[config.mk]
export PLATFORM = asap7
export DESIGN_NAME = s_rca_arbiter
export DESIGN_NICKNAME = d
export VERILOG_FILES = /design/src/rtl/s_rca_arbiter_pkg.sv /design/src/rtl/s_rca.sv /design/src/rtl/s_rca_arbiter.sv
export SDC_FILE = /design/constraint.sdc
export NUM_CORES = 1
export LEC_CHECK = 0
export ABC_AREA = 1
export BUFFER_PORTS_ARGS = -buffer_cell BUFx4_ASAP7_75t_R
export CORE_ASPECT_RATIO = 2
export CORE_MARGIN = 1.5
export CORE_UTILIZATION = 50
export CORNER = TC
export CTS_CLUSTER_DIAMETER = 40
export DETAILED_ROUTE_END_ITERATION = 12
export PLACE_DENSITY = 0.87
export SETUP_SLACK_MARGIN = 50.0
export SYNTH_ARGS = -nofsm -noshare
export SYNTH_HDL_FRONTEND = slang
export SYNTH_HIERARCHICAL = 1
export SYNTH_MINIMUM_KEEP_SIZE = 0
export SYNTH_SLANG_ARGS = --single-unit
[constraint.sdc]
# times in ps, capacitances in fF
create_clock -name clk -period 460 [get_ports clk]
set_input_delay 23 -clock clk [delete_from_list [all_inputs] [get_ports clk]]
set_output_delay 23 -clock clk [all_outputs]
set_load 0.5 [all_outputs]
[src/rtl/s_rca_arbiter_pkg.sv]
// s_rca_arbiter_pkg
//   Types and helpers shared by the s_rca_arbiter slice.
//   Contents:
//     arb_state_t : result-register occupancy (ST_EMPTY / ST_FULL)
//     NREQ_MIN/MAX: supported requester-count range
//     id_width()  : width of a requester index for a given requester count
package s_rca_arbiter_pkg;

  // The result register is either empty or holds one valid result.
  typedef enum logic {
    ST_EMPTY = 1'b0,
    ST_FULL  = 1'b1
  } arb_state_t;

  localparam int NREQ_MIN = 2;
  localparam int NREQ_MAX = 16;

  // Never returns zero, so an index port always has at least one bit.
  function automatic int id_width(input int nreq);
    return (nreq <= 2) ? 1 : $clog2(nreq);
  endfunction

endpackage

[src/rtl/s_rca.sv]
// s_rca
//   N-bit signed ripple-carry adder producing an N+1-bit result that
//   equals sign_extend(a) + sign_extend(b); the extra bit means the
//   result can never overflow.
//   Ports:
//     a   : in  [N-1:0] signed operand
//     b   : in  [N-1:0] signed operand
//     sum : out [N:0]   signed sum
module s_rca #(
  parameter int N = 4
) (
  input  logic signed [N-1:0] a,
  input  logic signed [N-1:0] b,
  output logic signed [N:0]   sum
);

  logic [N:0] carry;

  assign carry[0] = 1'b0;

  // One full adder per bit, carry rippling from bit 0 upward.
  genvar i;
  generate
    for (i = 0; i < N; i++) begin : g_fa
      assign sum[i]     = a[i] ^ b[i] ^ carry[i];
      assign carry[i+1] = (a[i] & b[i]) | (carry[i] & (a[i] ^ b[i]));
    end
  endgenerate

  // Top bit is one more full adder fed with the replicated sign bits;
  // its carry out would only duplicate the sign, so it is dropped.
  assign sum[N] = a[N-1] ^ b[N-1] ^ carry[N];

endmodule

[src/rtl/s_rca_arbiter.sv]
// s_rca_arbiter
//   Arbitrates NREQ requesters onto a single shared signed adder and
//   holds the result in a one-deep output register with valid/ready
//   handshaking. A new grant may be issued in the same cycle the held
//   result is drained, so back-to-back results flow without bubbles.
//
//   Build option:
//     S_RCA_ARB_RR_EN defined   -> round-robin arbitration with a pointer
//     S_RCA_ARB_RR_EN undefined -> fixed priority, lowest index wins
//
//   Ports:
//     clk       : in  clock, rising edge
//     rst       : in  asynchronous active-high reset
//     req_valid : in  [NREQ-1:0]   requester i presents an operand pair
//     req_ready : out [NREQ-1:0]   requester i accepted this cycle (one-hot or 0)
//     req_a     : in  [NREQ*N-1:0] operand a of requester i at [i*N +: N]
//     req_b     : in  [NREQ*N-1:0] operand b of requester i at [i*N +: N]
//     out_valid : out              result register holds a result
//     out_ready : in               consumer takes the result
//     out_sum   : out [N:0]        signed sum
//     out_id    : out [IDW-1:0]    requester that produced out_sum
module s_rca_arbiter
  import s_rca_arbiter_pkg::*;
#(
  parameter  int N    = 4,
  parameter  int NREQ = 4,
  localparam int IDW  = id_width(NREQ)
) (
  input  logic                clk,
  input  logic                rst,
  input  logic [NREQ-1:0]     req_valid,
  output logic [NREQ-1:0]     req_ready,
  input  logic [NREQ*N-1:0]   req_a,
  input  logic [NREQ*N-1:0]   req_b,
  output logic                out_valid,
  input  logic                out_ready,
  output logic [N:0]          out_sum,
  output logic [IDW-1:0]      out_id
);

  arb_state_t             state;
  logic                   found;
  logic                   grant_ok;
  logic [IDW-1:0]         win_id;
  logic signed [N-1:0]    sel_a;
  logic signed [N-1:0]    sel_b;
  logic signed [N:0]      sel_sum;

`ifdef S_RCA_ARB_RR_EN
  logic [IDW-1:0]         ptr;

  // Round-robin search: scan all requesters starting at the pointer and
  // take the first one with a valid pair.
  always_comb begin : arb_search
    int idx;
    found  = 1'b0;
    win_id = '0;
    idx    = 0;
    for (int k = 0; k < NREQ; k++) begin
      idx = (int'(ptr) + k) % NREQ;
      if (!found && req_valid[idx]) begin
        found  = 1'b1;
        win_id = IDW'(idx);
      end
    end
  end
`else
  // Fixed priority: the lowest-numbered valid requester wins.
  always_comb begin : arb_search
    found  = 1'b0;
    win_id = '0;
    for (int k = 0; k < NREQ; k++) begin
      if (!found && req_valid[k]) begin
        found  = 1'b1;
        win_id = IDW'(k);
      end
    end
  end
`endif

  // A grant needs a winner and room in the result register; room exists
  // when empty, or when full and the consumer drains this same cycle.
  // Reset forces req_ready low so nothing is accepted while in reset.
  always_comb begin
    grant_ok  = !rst && found && ((state == ST_EMPTY) || out_ready);
    req_ready = grant_ok ? (NREQ'(1) << win_id) : '0;
  end

  // Only the winner's operands reach the shared adder. Selection depends
  // on req_valid/pointer alone, so req_ready never depends on the data.
  always_comb begin
    sel_a = req_a[int'(win_id)*N +: N];
    sel_b = req_b[int'(win_id)*N +: N];
  end

  s_rca #(
    .N (N)
  ) u_adder (
    .a   (sel_a),
    .b   (sel_b),
    .sum (sel_sum)
  );

  // Occupancy FSM plus result register. A grant always lands in the
  // register (covering both the empty fill and the drain-and-refill
  // case); a drain with no grant empties it. The held sum and id change
  // only on a grant, so they stay stable under backpressure.
  always_ff @(posedge clk or posedge rst) begin
    if (rst) begin
      state     <= ST_EMPTY;
      out_valid <= 1'b0;
      out_sum   <= '0;
      out_id    <= '0;
`ifdef S_RCA_ARB_RR_EN
      ptr       <= '0;
`endif
    end else if (grant_ok) begin
      state     <= ST_FULL;
      out_valid <= 1'b1;
      out_sum   <= sel_sum;
      out_id    <= win_id;
`ifdef S_RCA_ARB_RR_EN
      if (int'(win_id) == NREQ - 1)
        ptr <= '0;
      else
        ptr <= win_id + IDW'(1);
`endif
    end else if ((state == ST_FULL) && out_ready) begin
      state     <= ST_EMPTY;
      out_valid <= 1'b0;
    end
  end

endmodule

[asap7_excerpts/config.mk]
# From asap7/config.mk (excerpt)
# A value set with ?= is a default, which the design's own settings replace.
export DONT_USE_CELLS          = *x1p*_ASAP7* *xp*_ASAP7*
export DONT_USE_CELLS          += SDF* ICG*
export IO_PLACER_H             ?= M4
export IO_PLACER_V             ?= M5
export PLACE_DENSITY ?= 0.60
export MIN_ROUTING_LAYER       ?= M2
export MIN_CLK_ROUTING_LAYER   ?= M4
export MAX_ROUTING_LAYER       ?= M7
[asap7_excerpts/tech.lef]
# From asap7/lef/asap7_tech_1x_201209.lef (excerpt)
LAYER M1
  TYPE ROUTING ;
  DIRECTION VERTICAL ;
  PITCH 0.036 ;
  WIDTH 0.018 ;
END M1
LAYER M2
  TYPE ROUTING ;
  DIRECTION HORIZONTAL ;
  WIDTH 0.018 ;
  PITCH 0.045 0.036 ;
END M2
LAYER M3
  TYPE ROUTING ;
  DIRECTION VERTICAL ;
  PITCH 0.036 ;
  WIDTH 0.018 ;
END M3
LAYER M4
  TYPE ROUTING ;
  DIRECTION HORIZONTAL ;
  PITCH 0.048 ;
  WIDTH 0.024 ;
END M4
LAYER M5
  TYPE ROUTING ;
  DIRECTION VERTICAL ;
  PITCH 0.048 ;
  WIDTH 0.024 ;
END M5
LAYER M6
  TYPE ROUTING ;
  DIRECTION HORIZONTAL ;
  PITCH 0.064 ;
  WIDTH 0.032 ;
END M6
LAYER M7
  TYPE ROUTING ;
  DIRECTION VERTICAL ;
  PITCH 0.064 ;
  WIDTH 0.032 ;
  TYPE ROUTING ;
  DIRECTION VERTICAL ;
END M7
# From asap7/lef/asap7sc7p5t_28_R_1x_220121a.lef (excerpt)
SITE asap7sc7p5t
  CLASS CORE ;
  SIZE 0.054 BY 0.270 ;
END asap7sc7p5t
[asap7_excerpts/setRC.tcl]
# From asap7/setRC.tcl (excerpt)
# kohm/um and fF/um, for estimates until the routed wires are extracted.
set_layer_rc -layer M2 -resistance 4.62311E-02 -capacitance 1.84542E-01
set_layer_rc -layer M3 -resistance 3.63251E-02 -capacitance 1.53955E-01
set_layer_rc -layer M4 -resistance 2.03083E-02 -capacitance 1.89434E-01
set_layer_rc -layer M5 -resistance 1.93005E-02 -capacitance 1.71593E-01
set_layer_rc -layer M6 -resistance 1.18619E-02 -capacitance 1.76146E-01
set_layer_rc -layer M7 -resistance 1.25311E-02 -capacitance 1.47030E-01
set_wire_rc -signal -resistance 3.23151E-02 -capacitance 1.73323E-01
set_wire_rc -clock -resistance 5.13971E-02 -capacitance 1.44549E-01
[asap7_excerpts/cells.lib]
/* An excerpt, not the whole library; the values are those that the flow read. Cells: for some kinds
   of gate, the type with the most total area after synthesis. It also covers part of the worst
   setup path after layout. Delay tables are given for some arcs of that path. All files have the
   units and conditions of the first. Everything else is left out. */
/* asap7/lib/NLDM/asap7sc7p5t_AO_RVT_TT_nldm_211120.lib.gz */
library (asap7sc7p5t_AO_RVT_TT_nldm_211120) {
  delay_model : table_lookup;
  capacitive_load_unit (1,ff);
  leakage_power_unit : "1pW";
  time_unit : "1ps";
  voltage_unit : "1V";
  nom_temperature : 25;
  nom_voltage : 0.7;
  operating_conditions (PVT_0P7V_25C) {
    process : 1;
    temperature : 25;
    voltage : 0.7;
  }
  cell (AOI21x1_ASAP7_75t_R) {
    area : 0.11664;
    leakage_power () {
      value : 126.959;
    }
    pin (Y) {
      direction : output;
      function : "(!A1 * !B) + (!A2 * !B)";
    }
    pin (A1) {
      direction : input;
      capacitance : 1.11252;
    }
    pin (A2) {
      direction : input;
      capacitance : 0.963289;
    }
    pin (B) {
      direction : input;
      capacitance : 1.13437;
    }
  }
}
/* asap7/lib/NLDM/asap7sc7p5t_INVBUF_RVT_TT_nldm_220122.lib.gz */
library (asap7sc7p5t_INVBUF_RVT_TT_nldm_211120) {
  cell (INVx1_ASAP7_75t_R) {
    area : 0.04374;
    leakage_power () {
      value : 51.1588;
    }
    pin (Y) {
      direction : output;
      function : "!A";
    }
    pin (A) {
      direction : input;
      capacitance : 0.619928;
    }
  }
}
/* asap7/lib/NLDM/asap7sc7p5t_SEQ_RVT_TT_nldm_220123.lib */
library (asap7sc7p5t_SEQ_RVT_TT_nldm_220123) {
  cell (DFFASRHQNx1_ASAP7_75t_R) {
    area : 0.37908;
    leakage_power () {
      value : 288.555;
    }
    pin (QN) {
      direction : output;
      function : "IQN";
    }
    pin (CLK) {
      direction : input;
      capacitance : 0.462899;
    }
    pin (D) {
      direction : input;
      capacitance : 0.561679;
    }
    pin (RESETN) {
      direction : input;
      capacitance : 0.73979;
    }
    pin (SETN) {
      direction : input;
      capacitance : 1.07945;
    }
    ff (IQN,IQNN) {
      clear : "!SETN";
      clocked_on : "CLK";
      next_state : "!D";
      preset : "!RESETN";
    }
  }
}
/* asap7/lib/NLDM/asap7sc7p5t_SIMPLE_RVT_TT_nldm_211120.lib.gz */
library (asap7sc7p5t_SIMPLE_RVT_TT_nldm_211120) {
  lu_table_template (delay_template_7x7_x1) {
    variable_1 : input_net_transition;
    variable_2 : total_output_net_capacitance;
  }
  cell (AND2x2_ASAP7_75t_R) {
    area : 0.08748;
    pin (Y) {
      direction : output;
      function : "(A * B)";
      timing () {
        related_pin : "A";
        timing_sense : positive_unate;
        timing_type : combinational;
        cell_fall (delay_template_7x7_x1) {
          index_1 ("5, 10, 20, 40, 80, 160, 320");
          index_2 ("1.44, 2.88, 5.76, 11.52, 23.04, 46.08, 92.16");
          values ( \
            "19.9919, 23.1239, 28.4419, 38.1415, 57.0317, 94.551, 169.473", \
            "21.725, 24.9537, 30.1952, 40.002, 58.8645, 96.4032, 171.287", \
            "25.4196, 28.5315, 33.8085, 43.554, 62.4467, 99.9708, 174.893", \
            "32.0602, 35.2617, 40.5906, 50.3558, 69.2527, 106.786, 181.715", \
            "42.0096, 45.4473, 51.0381, 60.9304, 79.8153, 117.313, 192.227", \
            "56.0245, 59.8294, 65.762, 75.786, 94.7709, 132.358, 207.182", \
            "75.3548, 79.7091, 86.2756, 96.7841, 115.751, 153.2, 228.1" \
          );
        }
      }
    }
    pin (A) {
      direction : input;
      capacitance : 0.483326;
    }
    pin (B) {
      direction : input;
      capacitance : 0.526322;
    }
  }
  cell (NAND2x1_ASAP7_75t_R) {
    area : 0.08748;
    leakage_power () {
      value : 91.2355;
    }
    pin (Y) {
      direction : output;
      function : "(!A) + (!B)";
      timing () {
        related_pin : "B";
        timing_sense : negative_unate;
        timing_type : combinational;
        cell_fall (delay_template_7x7_x1) {
          index_1 ("5, 10, 20, 40, 80, 160, 320");
          index_2 ("0.72, 1.44, 2.88, 5.76, 11.52, 23.04, 46.08");
          values ( \
            "6.5223, 8.65977, 12.8212, 21.0656, 37.5115, 70.413, 136.198", \
            "8.14373, 10.2745, 14.4145, 22.6994, 39.1016, 72.107, 137.834", \
            "10.2158, 13.1088, 17.7457, 25.9856, 42.3784, 75.3163, 141.036", \
            "12.9037, 16.8992, 23.1671, 32.7547, 49.335, 82.1571, 147.899", \
            "15.9811, 21.3879, 30.0204, 43.0511, 62.8081, 95.4389, 161.352", \
            "19.2702, 26.6206, 38.4652, 56.308, 82.4591, 122.475, 188.335", \
            "21.6028, 31.7518, 47.6553, 72.2157, 108.6, 161.703, 241.635" \
          );
        }
      }
    }
    pin (A) {
      direction : input;
      capacitance : 0.990183;
    }
    pin (B) {
      direction : input;
      capacitance : 0.990331;
    }
  }
  cell (NOR2x1_ASAP7_75t_R) {
    area : 0.08748;
    leakage_power () {
      value : 82.0628;
    }
    pin (Y) {
      direction : output;
      function : "(!A * !B)";
      timing () {
        related_pin : "A";
        timing_sense : negative_unate;
        timing_type : combinational;
        cell_fall (delay_template_7x7_x1) {
          index_1 ("5, 10, 20, 40, 80, 160, 320");
          index_2 ("0.72, 1.44, 2.88, 5.76, 11.52, 23.04, 46.08");
          values ( \
            "8.83461, 11.2902, 16.0554, 25.5098, 44.2262, 81.657, 156.35", \
            "10.4794, 12.9493, 17.715, 27.2421, 45.9406, 83.2895, 157.99", \
            "13.661, 16.4268, 21.2972, 30.6636, 49.3392, 86.7716, 161.498", \
            "18.1092, 21.9899, 28.065, 37.7846, 56.781, 93.8669, 168.34", \
            "24.4864, 29.4085, 37.7984, 50.833, 71.2877, 108.57, 182.611", \
            "33.0952, 39.8485, 51.2644, 69.1063, 96.1583, 137.733, 211.773", \
            "45.3213, 54.3711, 69.6452, 93.8672, 130.264, 186.34, 269.013" \
          );
        }
      }
    }
    pin (A) {
      direction : input;
      capacitance : 1.00136;
    }
    pin (B) {
      direction : input;
      capacitance : 1.01718;
    }
  }
}
# Yosys cells after proc, flatten, opt, wreduce, memory -nomap -nowiden
# Index checks and enable logic that the tools add are counted.
# totals
register_bits	8
input_bits	39
out_inout_bits	12
# op_classes
shift	3
mux	10
bitwise	19
n_reduce_logical	12
# op_table
op	count
$shiftx A16 B5 Y4	2
$xor A1 B1 Y1	8
$and A1 B1 Y1	7
$mux W1	7
$logic_and A1 B1 Y1	6
$logic_not A1 Y1	4
$mux W2	2
$mux W4	1
$shl A1 B2 Y4 const A	1
$or A1 B1 Y1	3
$reduce_bool A2 Y1	1
$logic_or A1 B1 Y1	1
$not A1 Y1	1

# Logic depth before layout (Yosys ltp)
# logic_depth
word_depth	19
depth_mapped	15

# Modules after synthesis
# The synthesis kept the hierarchy.
# modules_own_cells
mod	n_inst	cells_per_inst	area_each_um2	seq_area_each_um2
s_rca_arbiter	1	147	14.901	3.033
s_rca	1	11	1.137	0.000

# Least setup slack after synthesis
# Ideal clock, no wire load.
# synth_path
kind	input -> register
from	input port req_valid[1]
to	register out_sum[3]
t_arrival_ps	332.9
t_required_ps	435.8
path_slack_ps	102.8
path_stages	14
n_path_buf	1
cell_sequence	NOR2x2 > NAND2x1 > OAI21x1 > BUFx6f > NOR2x1 > OAI21x1 > NAND2x2 > AND2x2 > FAx1 > FAx1 > FAx1 > INVx1 > NOR2x1 > AOI21x1
# synth_between
elab_chain_cells	15
# synth_lines
item	line_no	text
start, declared	s_rca_arbiter.sv:31	input logic [NREQ-1:0] req_valid,
$logic_and A1 B1 Y1 (*)	s_rca_arbiter.sv:73	if (!found && req_valid[k]) begin
$mux W1	s_rca_arbiter.sv:73	
$logic_not A1 Y1	s_rca_arbiter.sv:73	
$logic_and A1 B1 Y1	s_rca_arbiter.sv:73	
$mux W1	s_rca_arbiter.sv:73	
$logic_not A1 Y1	s_rca_arbiter.sv:73	
$logic_and A1 B1 Y1	s_rca_arbiter.sv:73	
$mux W2 (*)	s_rca_arbiter.sv:73	
$shiftx A16 B5 Y4 (*)	s_rca_arbiter.sv:92	sel_a = req_a[int'(win_id)*N +: N];
net sel_a[0]	s_rca_arbiter.sv:45	logic signed [N-1:0] sel_a;
$and A1 B1 Y1 (*) (2 in series)	s_rca.sv:26	assign carry[i+1] = (a[i] & b[i]) | (carry[i] & (a[i] ^ b[i]));
$or A1 B1 Y1 (*)	s_rca.sv:26	
$and A1 B1 Y1 (*)	s_rca.sv:26	
$or A1 B1 Y1 (*)	s_rca.sv:26	
$xor A1 B1 Y1 (*)	s_rca.sv:25	assign sum[i] = a[i] ^ b[i] ^ carry[i];
net sel_sum[3]	s_rca_arbiter.sv:47	logic signed [N:0] sel_sum;
end signal, assigned	s_rca_arbiter.sv:120	out_sum <= sel_sum;
end, declared	s_rca_arbiter.sv:37	output logic [N:0] out_sum,
# The timed path passes the listed nets; every way through them passes the cells marked *.
# A chain may end at the register's enable or synchronous reset.

# Worst setup path after layout
# layout_path
from	input port req_valid[0]
to	register out_sum[3]
# layout_between
elab_chain_cells	17
# layout_lines
item	line_no
$mux W1 (*)	s_rca_arbiter.sv:73
$logic_not A1 Y1	s_rca_arbiter.sv:73
$logic_and A1 B1 Y1	s_rca_arbiter.sv:73
$mux W1	s_rca_arbiter.sv:73
$logic_not A1 Y1	s_rca_arbiter.sv:73
$logic_and A1 B1 Y1	s_rca_arbiter.sv:73
$mux W1	s_rca_arbiter.sv:73
$logic_not A1 Y1	s_rca_arbiter.sv:73
(+2 left out)	-
$shiftx A16 B5 Y4 (*)	s_rca_arbiter.sv:92
net sel_a[0]	s_rca_arbiter.sv:45
$and A1 B1 Y1 (*) (2 in series)	s_rca.sv:26
$or A1 B1 Y1 (*)	s_rca.sv:26
$and A1 B1 Y1 (*)	s_rca.sv:26
$or A1 B1 Y1 (*)	s_rca.sv:26
$xor A1 B1 Y1 (*)	s_rca.sv:25
net sel_sum[3]	s_rca_arbiter.sv:47
# Marked as above.

# Cells and area after synthesis, for the excerpt's cell types
# synth_cells_by_type
cell	count	total_area_um2
DFFASRHQNx1	8	3.033
AOI21x1	23	2.683
INVx1	51	2.231
NAND2x1	21	1.837
NOR2x1	16	1.400
AND2x2	1	0.087
types not in the excerpt (13)	38	4.768
total	158	16.038

# Cell delays on the worst setup path of the routed design
# With extracted wires. A load is pins plus wire; the timer also models wire resistance, so a delay can differ from the table's value at that load.
# layout_path_start
kind	input -> register
port_arrival_ps	23.0
# layout_arcs
cell	arc	edges	input_wire_delay_ps	in_slew_ps	load_fF	arc_delay_ps
BUFx4	A -> Y	fall -> fall	0.1	0.2	5.53	27.7
NOR2x2	B -> Y	fall -> rise	0.7	18.1	3.13	15.8
NAND2x1	B -> Y	rise -> fall	0.4	20.2	1.11	11.8
OAI21x1	A2 -> Y	fall -> rise	0.1	13.3	12.76	58.7
NOR2x1	B -> Y	rise -> fall	1.3	120.9	1.20	28.1
OAI21x1	A2 -> Y	fall -> rise	0.1	31.0	2.41	23.5
NAND2x2	B -> Y	rise -> fall	0.4	31.1	2.08	13.4
AND2x2	A -> Y	fall -> fall	0.1	15.3	1.63	24.1
FAx1	CI -> CON	fall -> rise	0.1	10.7	1.77	28.6
FAx1	CI -> CON	rise -> fall	0.3	49.8	1.54	32.5
FAx1	CI -> CON	fall -> rise	0.1	38.7	1.04	31.8
FAx1	CON -> SN	rise -> fall	0.0	43.4	0.81	19.4
INVx1	A -> Y	fall -> rise	0.1	32.6	0.98	15.8
NOR2x1	A -> Y	rise -> fall	0.0	17.5	1.20	14.6
AOI21x1	B -> Y	fall -> rise	0.1	28.0	0.65	16.2
# layout_path_end
t_arrival_ps	388.8
t_required_ps	476.4
path_slack_ps	87.5

==> impl_metrics.env <==
export IMPL_yosys_area_share_simple=0.328
export IMPL_r2r_cells=5
export IMPL_cp_end_kind="flop"
export IMPL_slowest_delay_ps=59
export IMPL_ys_seq_area_frac=0.189
export IMPL_max_slew_margin=0.622
export IMPL_max_freq_mhz=2680
export IMPL_p_per_area_nw_per_um2=4280
export IMPL_avgSynthCellArea_um2=0.102
export IMPL_tightestPinTransition_ps=121
export IMPL_cts_tree="done"
export IMPL_clk_latency_ps=37
export IMPL_synth_adder_area_share=0.0382
export IMPL_final_max_slew_viol_count=0
export IMPL_fin_util=0.757
export IMPL_cp_startpoint="req_valid[0]"
export IMPL_drive_above_1_share=0.333
export IMPL_yosysWarnings=33
export IMPL_crit_fanout=12
export IMPL_pin_count=51
export IMPL_rsz0062_at_grt="no"
export IMPL_hold_viol_final=0
export IMPL_place_congestion=0.495
export IMPL_final_nets=263
export IMPL_crit_slowest_cell="OAI21x1"
export IMPL_start_kind="input pin"
export IMPL_core_um2=30.9
export IMPL_drc=0
export IMPL_die_w_um=7.00
export IMPL_dr_pass1_iters=2
export IMPL_drtIter0Drc=16
export IMPL_gr_total_overflow=0
export IMPL_timing_rr_start="state"
export IMPL_crit_required_ps=476
export IMPL_crit_chain="BUFx4, NOR2x2, NAND2x1, OAI21x1, NOR2x1, OAI21x1, NAND2x2, AND2x2, FAx1, FAx1, FAx1, INVx1, NOR2x1, AOI21x1"
export IMPL_path_class="input pin to flop"
export IMPL_wl_per_cell_um=1.25
export IMPL_ys_top_cells_by_area="DFFASRHQNx1 19%, AOI21x1 17%, INVx1 14%"
export IMPL_synth_xor_area_share=0.0109
export IMPL_cap_violations=0
export IMPL_postRouteAntennaNets=0
export IMPL_synth_cell_types=19
export IMPL_die_h_um=11.0
export IMPL_cts_setup_buffers=0
export IMPL_holdBufCountCts=0
export IMPL_cts_buffer_depth=2
export IMPL_yosys_area_top_type="DFFASRHQNx1"
export IMPL_viasPerCell=4.74
export IMPL_cts_resized_gates=0
export IMPL_clk_pin_slew_ps=14
export IMPL_crit_arrival_ps=389
export IMPL_post_route_period_util=0.810
export IMPL_die_area_um2=77.1
export IMPL_port_buffers=50
export IMPL_num_antenna_cells=0
export IMPL_period_minus_slack_ps=372
export IMPL_numCtsBuffers=3
export IMPL_synth_area_um2=16.0
export IMPL_ys_ff_latch=8
export IMPL_grt_pass1_wl_um=603
export IMPL_cts_htree_levels=1
export IMPL_r2r_end="out_sum[2]"
export IMPL_crit_path_end="out_sum[3]"
export IMPL_dr_total_vias=1312
export IMPL_vdd_drop_max_mv=1.49
export IMPL_power_leakage_nw=16.9
export IMPL_track_usage=0.0603
export IMPL_setup_violations=0
export IMPL_synth_top_area_share=0.189
export IMPL_routed_wl_um=345
export IMPL_syn_inst=158
export IMPL_crit_top_cell="FAx1"
export IMPL_fill_cells=173
export IMPL_dp_hpwl_um=330
export IMPL_final_cell_mix="51 x INVx1, 50 x BUFx4, 23 x AOI21x1, 21 x NAND2x1, 16 x NOR2x1"
export IMPL_cts_sinks=8
export IMPL_synth_comb_area_leader="simple AND/OR/NAND/NOR gates"
export IMPL_grt_max_degree=19
export IMPL_rrSetupSlack_ps=244
export IMPL_synth_compound_area_frac=0.255
export IMPL_fin_skew_ps=1.59
export IMPL_row_count=29
export IMPL_synthToLayoutAreaGrowth_pct=45.7
export IMPL_first_global_vias=1471
export IMPL_status="completed"
export IMPL_hp_class="input pin to asynchronous set/reset pin"
export IMPL_start_util=0.520
export IMPL_final_common_cell="INVx1"
export IMPL_setup_tns_ps=0
export IMPL_ctsRootBufferMaster="BUFx2"
-- worst min-delay path by stage --
| stage | from | endpoint | slack [ps] | depth (start not counted) |
|---|---|---|---|---|
| final | rst | out_sum[1] | 6 | 2 |
| after CTS | rst | out_sum[1] | 6 | 2 |
| after global placement | rst | out_id[1] | 47 | 2 |
| after global routing | rst | out_sum[1] | 6 | 2 |
| after floorplan | rst | out_id[0] | 19 | 1 |
| after detailed placement | rst | out_id[1] | 48 | 2 |
-- critical path, delay by kind of cell --
kind                     cells  cell delay [ps]
AND/OR/NAND/NOR              6              108
AO/OA/AOI/OAI                3               98
buffers and inverters        2               44
adder cells (fa/ha/maj)      3              112
-- state kept, by name, summed over array words and instances, names as in the netlist --
register and cells:
out_id 2, out_sum 5, state 1
-- synth_stat cells --
master,instances
FAx1,3
NOR2x1,16
AOI21x1,23
XOR2x1,1
NAND2x2,9
NAND2x1,21
INVx2,3
BUFx2,1
BUFx3,1
DFFASRHQNx1,8
NOR3x1,1
INVx1,51
BUFx6f,1
NOR2x2,2
OAI21x1,12
AND2x2,1
TIEHIx1,1
BUFx4f,1
AND3x1,2
-- routing by layer --
layer / GRT usage / routed length [µm] / vias up
M7: 0 / 0 / -
M6: 0 / 0 / 0
M5: 0.0368 / 32 / 0
M4: 0.0241 / 28 / 31
M3: 0.145 / 198 / 74
M2: 0.0831 / 86 / 648
M1: - / - / 559
-- logic make-up after synthesis --
family	count (synthesis)
other	1
xor gates and xnor gates	1
AOI/OAI and AO/OA	35
buffers and inverters	58
adders and majority gates	3
DFF	8
and+or+nand+nor	52
-- power by group --
| group | switching [mW] | internal (mW) | total (mW) |
|---|---|---|---|
| logic | 0.0290 | 0.0295 | 0.0585 |
| clock network | 0.00628 | 0.00664 | 0.0129 |
| registers | 0.00356 | 0.0252 | 0.0287 |
-- cell type report --
type	instances	area, µm²	area share
Multi-Input combinational cell	91	10.1	0.434
Timing Repair Buffer	55	5.54	0.237
Sequential cell	8	3.03	0.130
Inverter	54	2.41	0.103
Tap cell	58	1.69	0.0724
Tie cell	8	0.350	0.0150
Clock buffer	3	0.219	0.00936
-- through the flow --
stage	std cells	power, mW	hold slack [ps]	instance area [µm²]	setup slack (ps)
floorplan	165	0.0659	18.6	16.3	103
global placement	274	0.0871	47.4	23.2	56.4
detailed placement	274	0.0883	47.7	23.2	42.5
CTS	277	0.101	6.39	23.4	87.2
global route	277	0.105	5.56	23.4	69.2
finish	277	0.100	6.07	23.4	87.5
No activity file was read; power rests on OpenSTA's default activity.
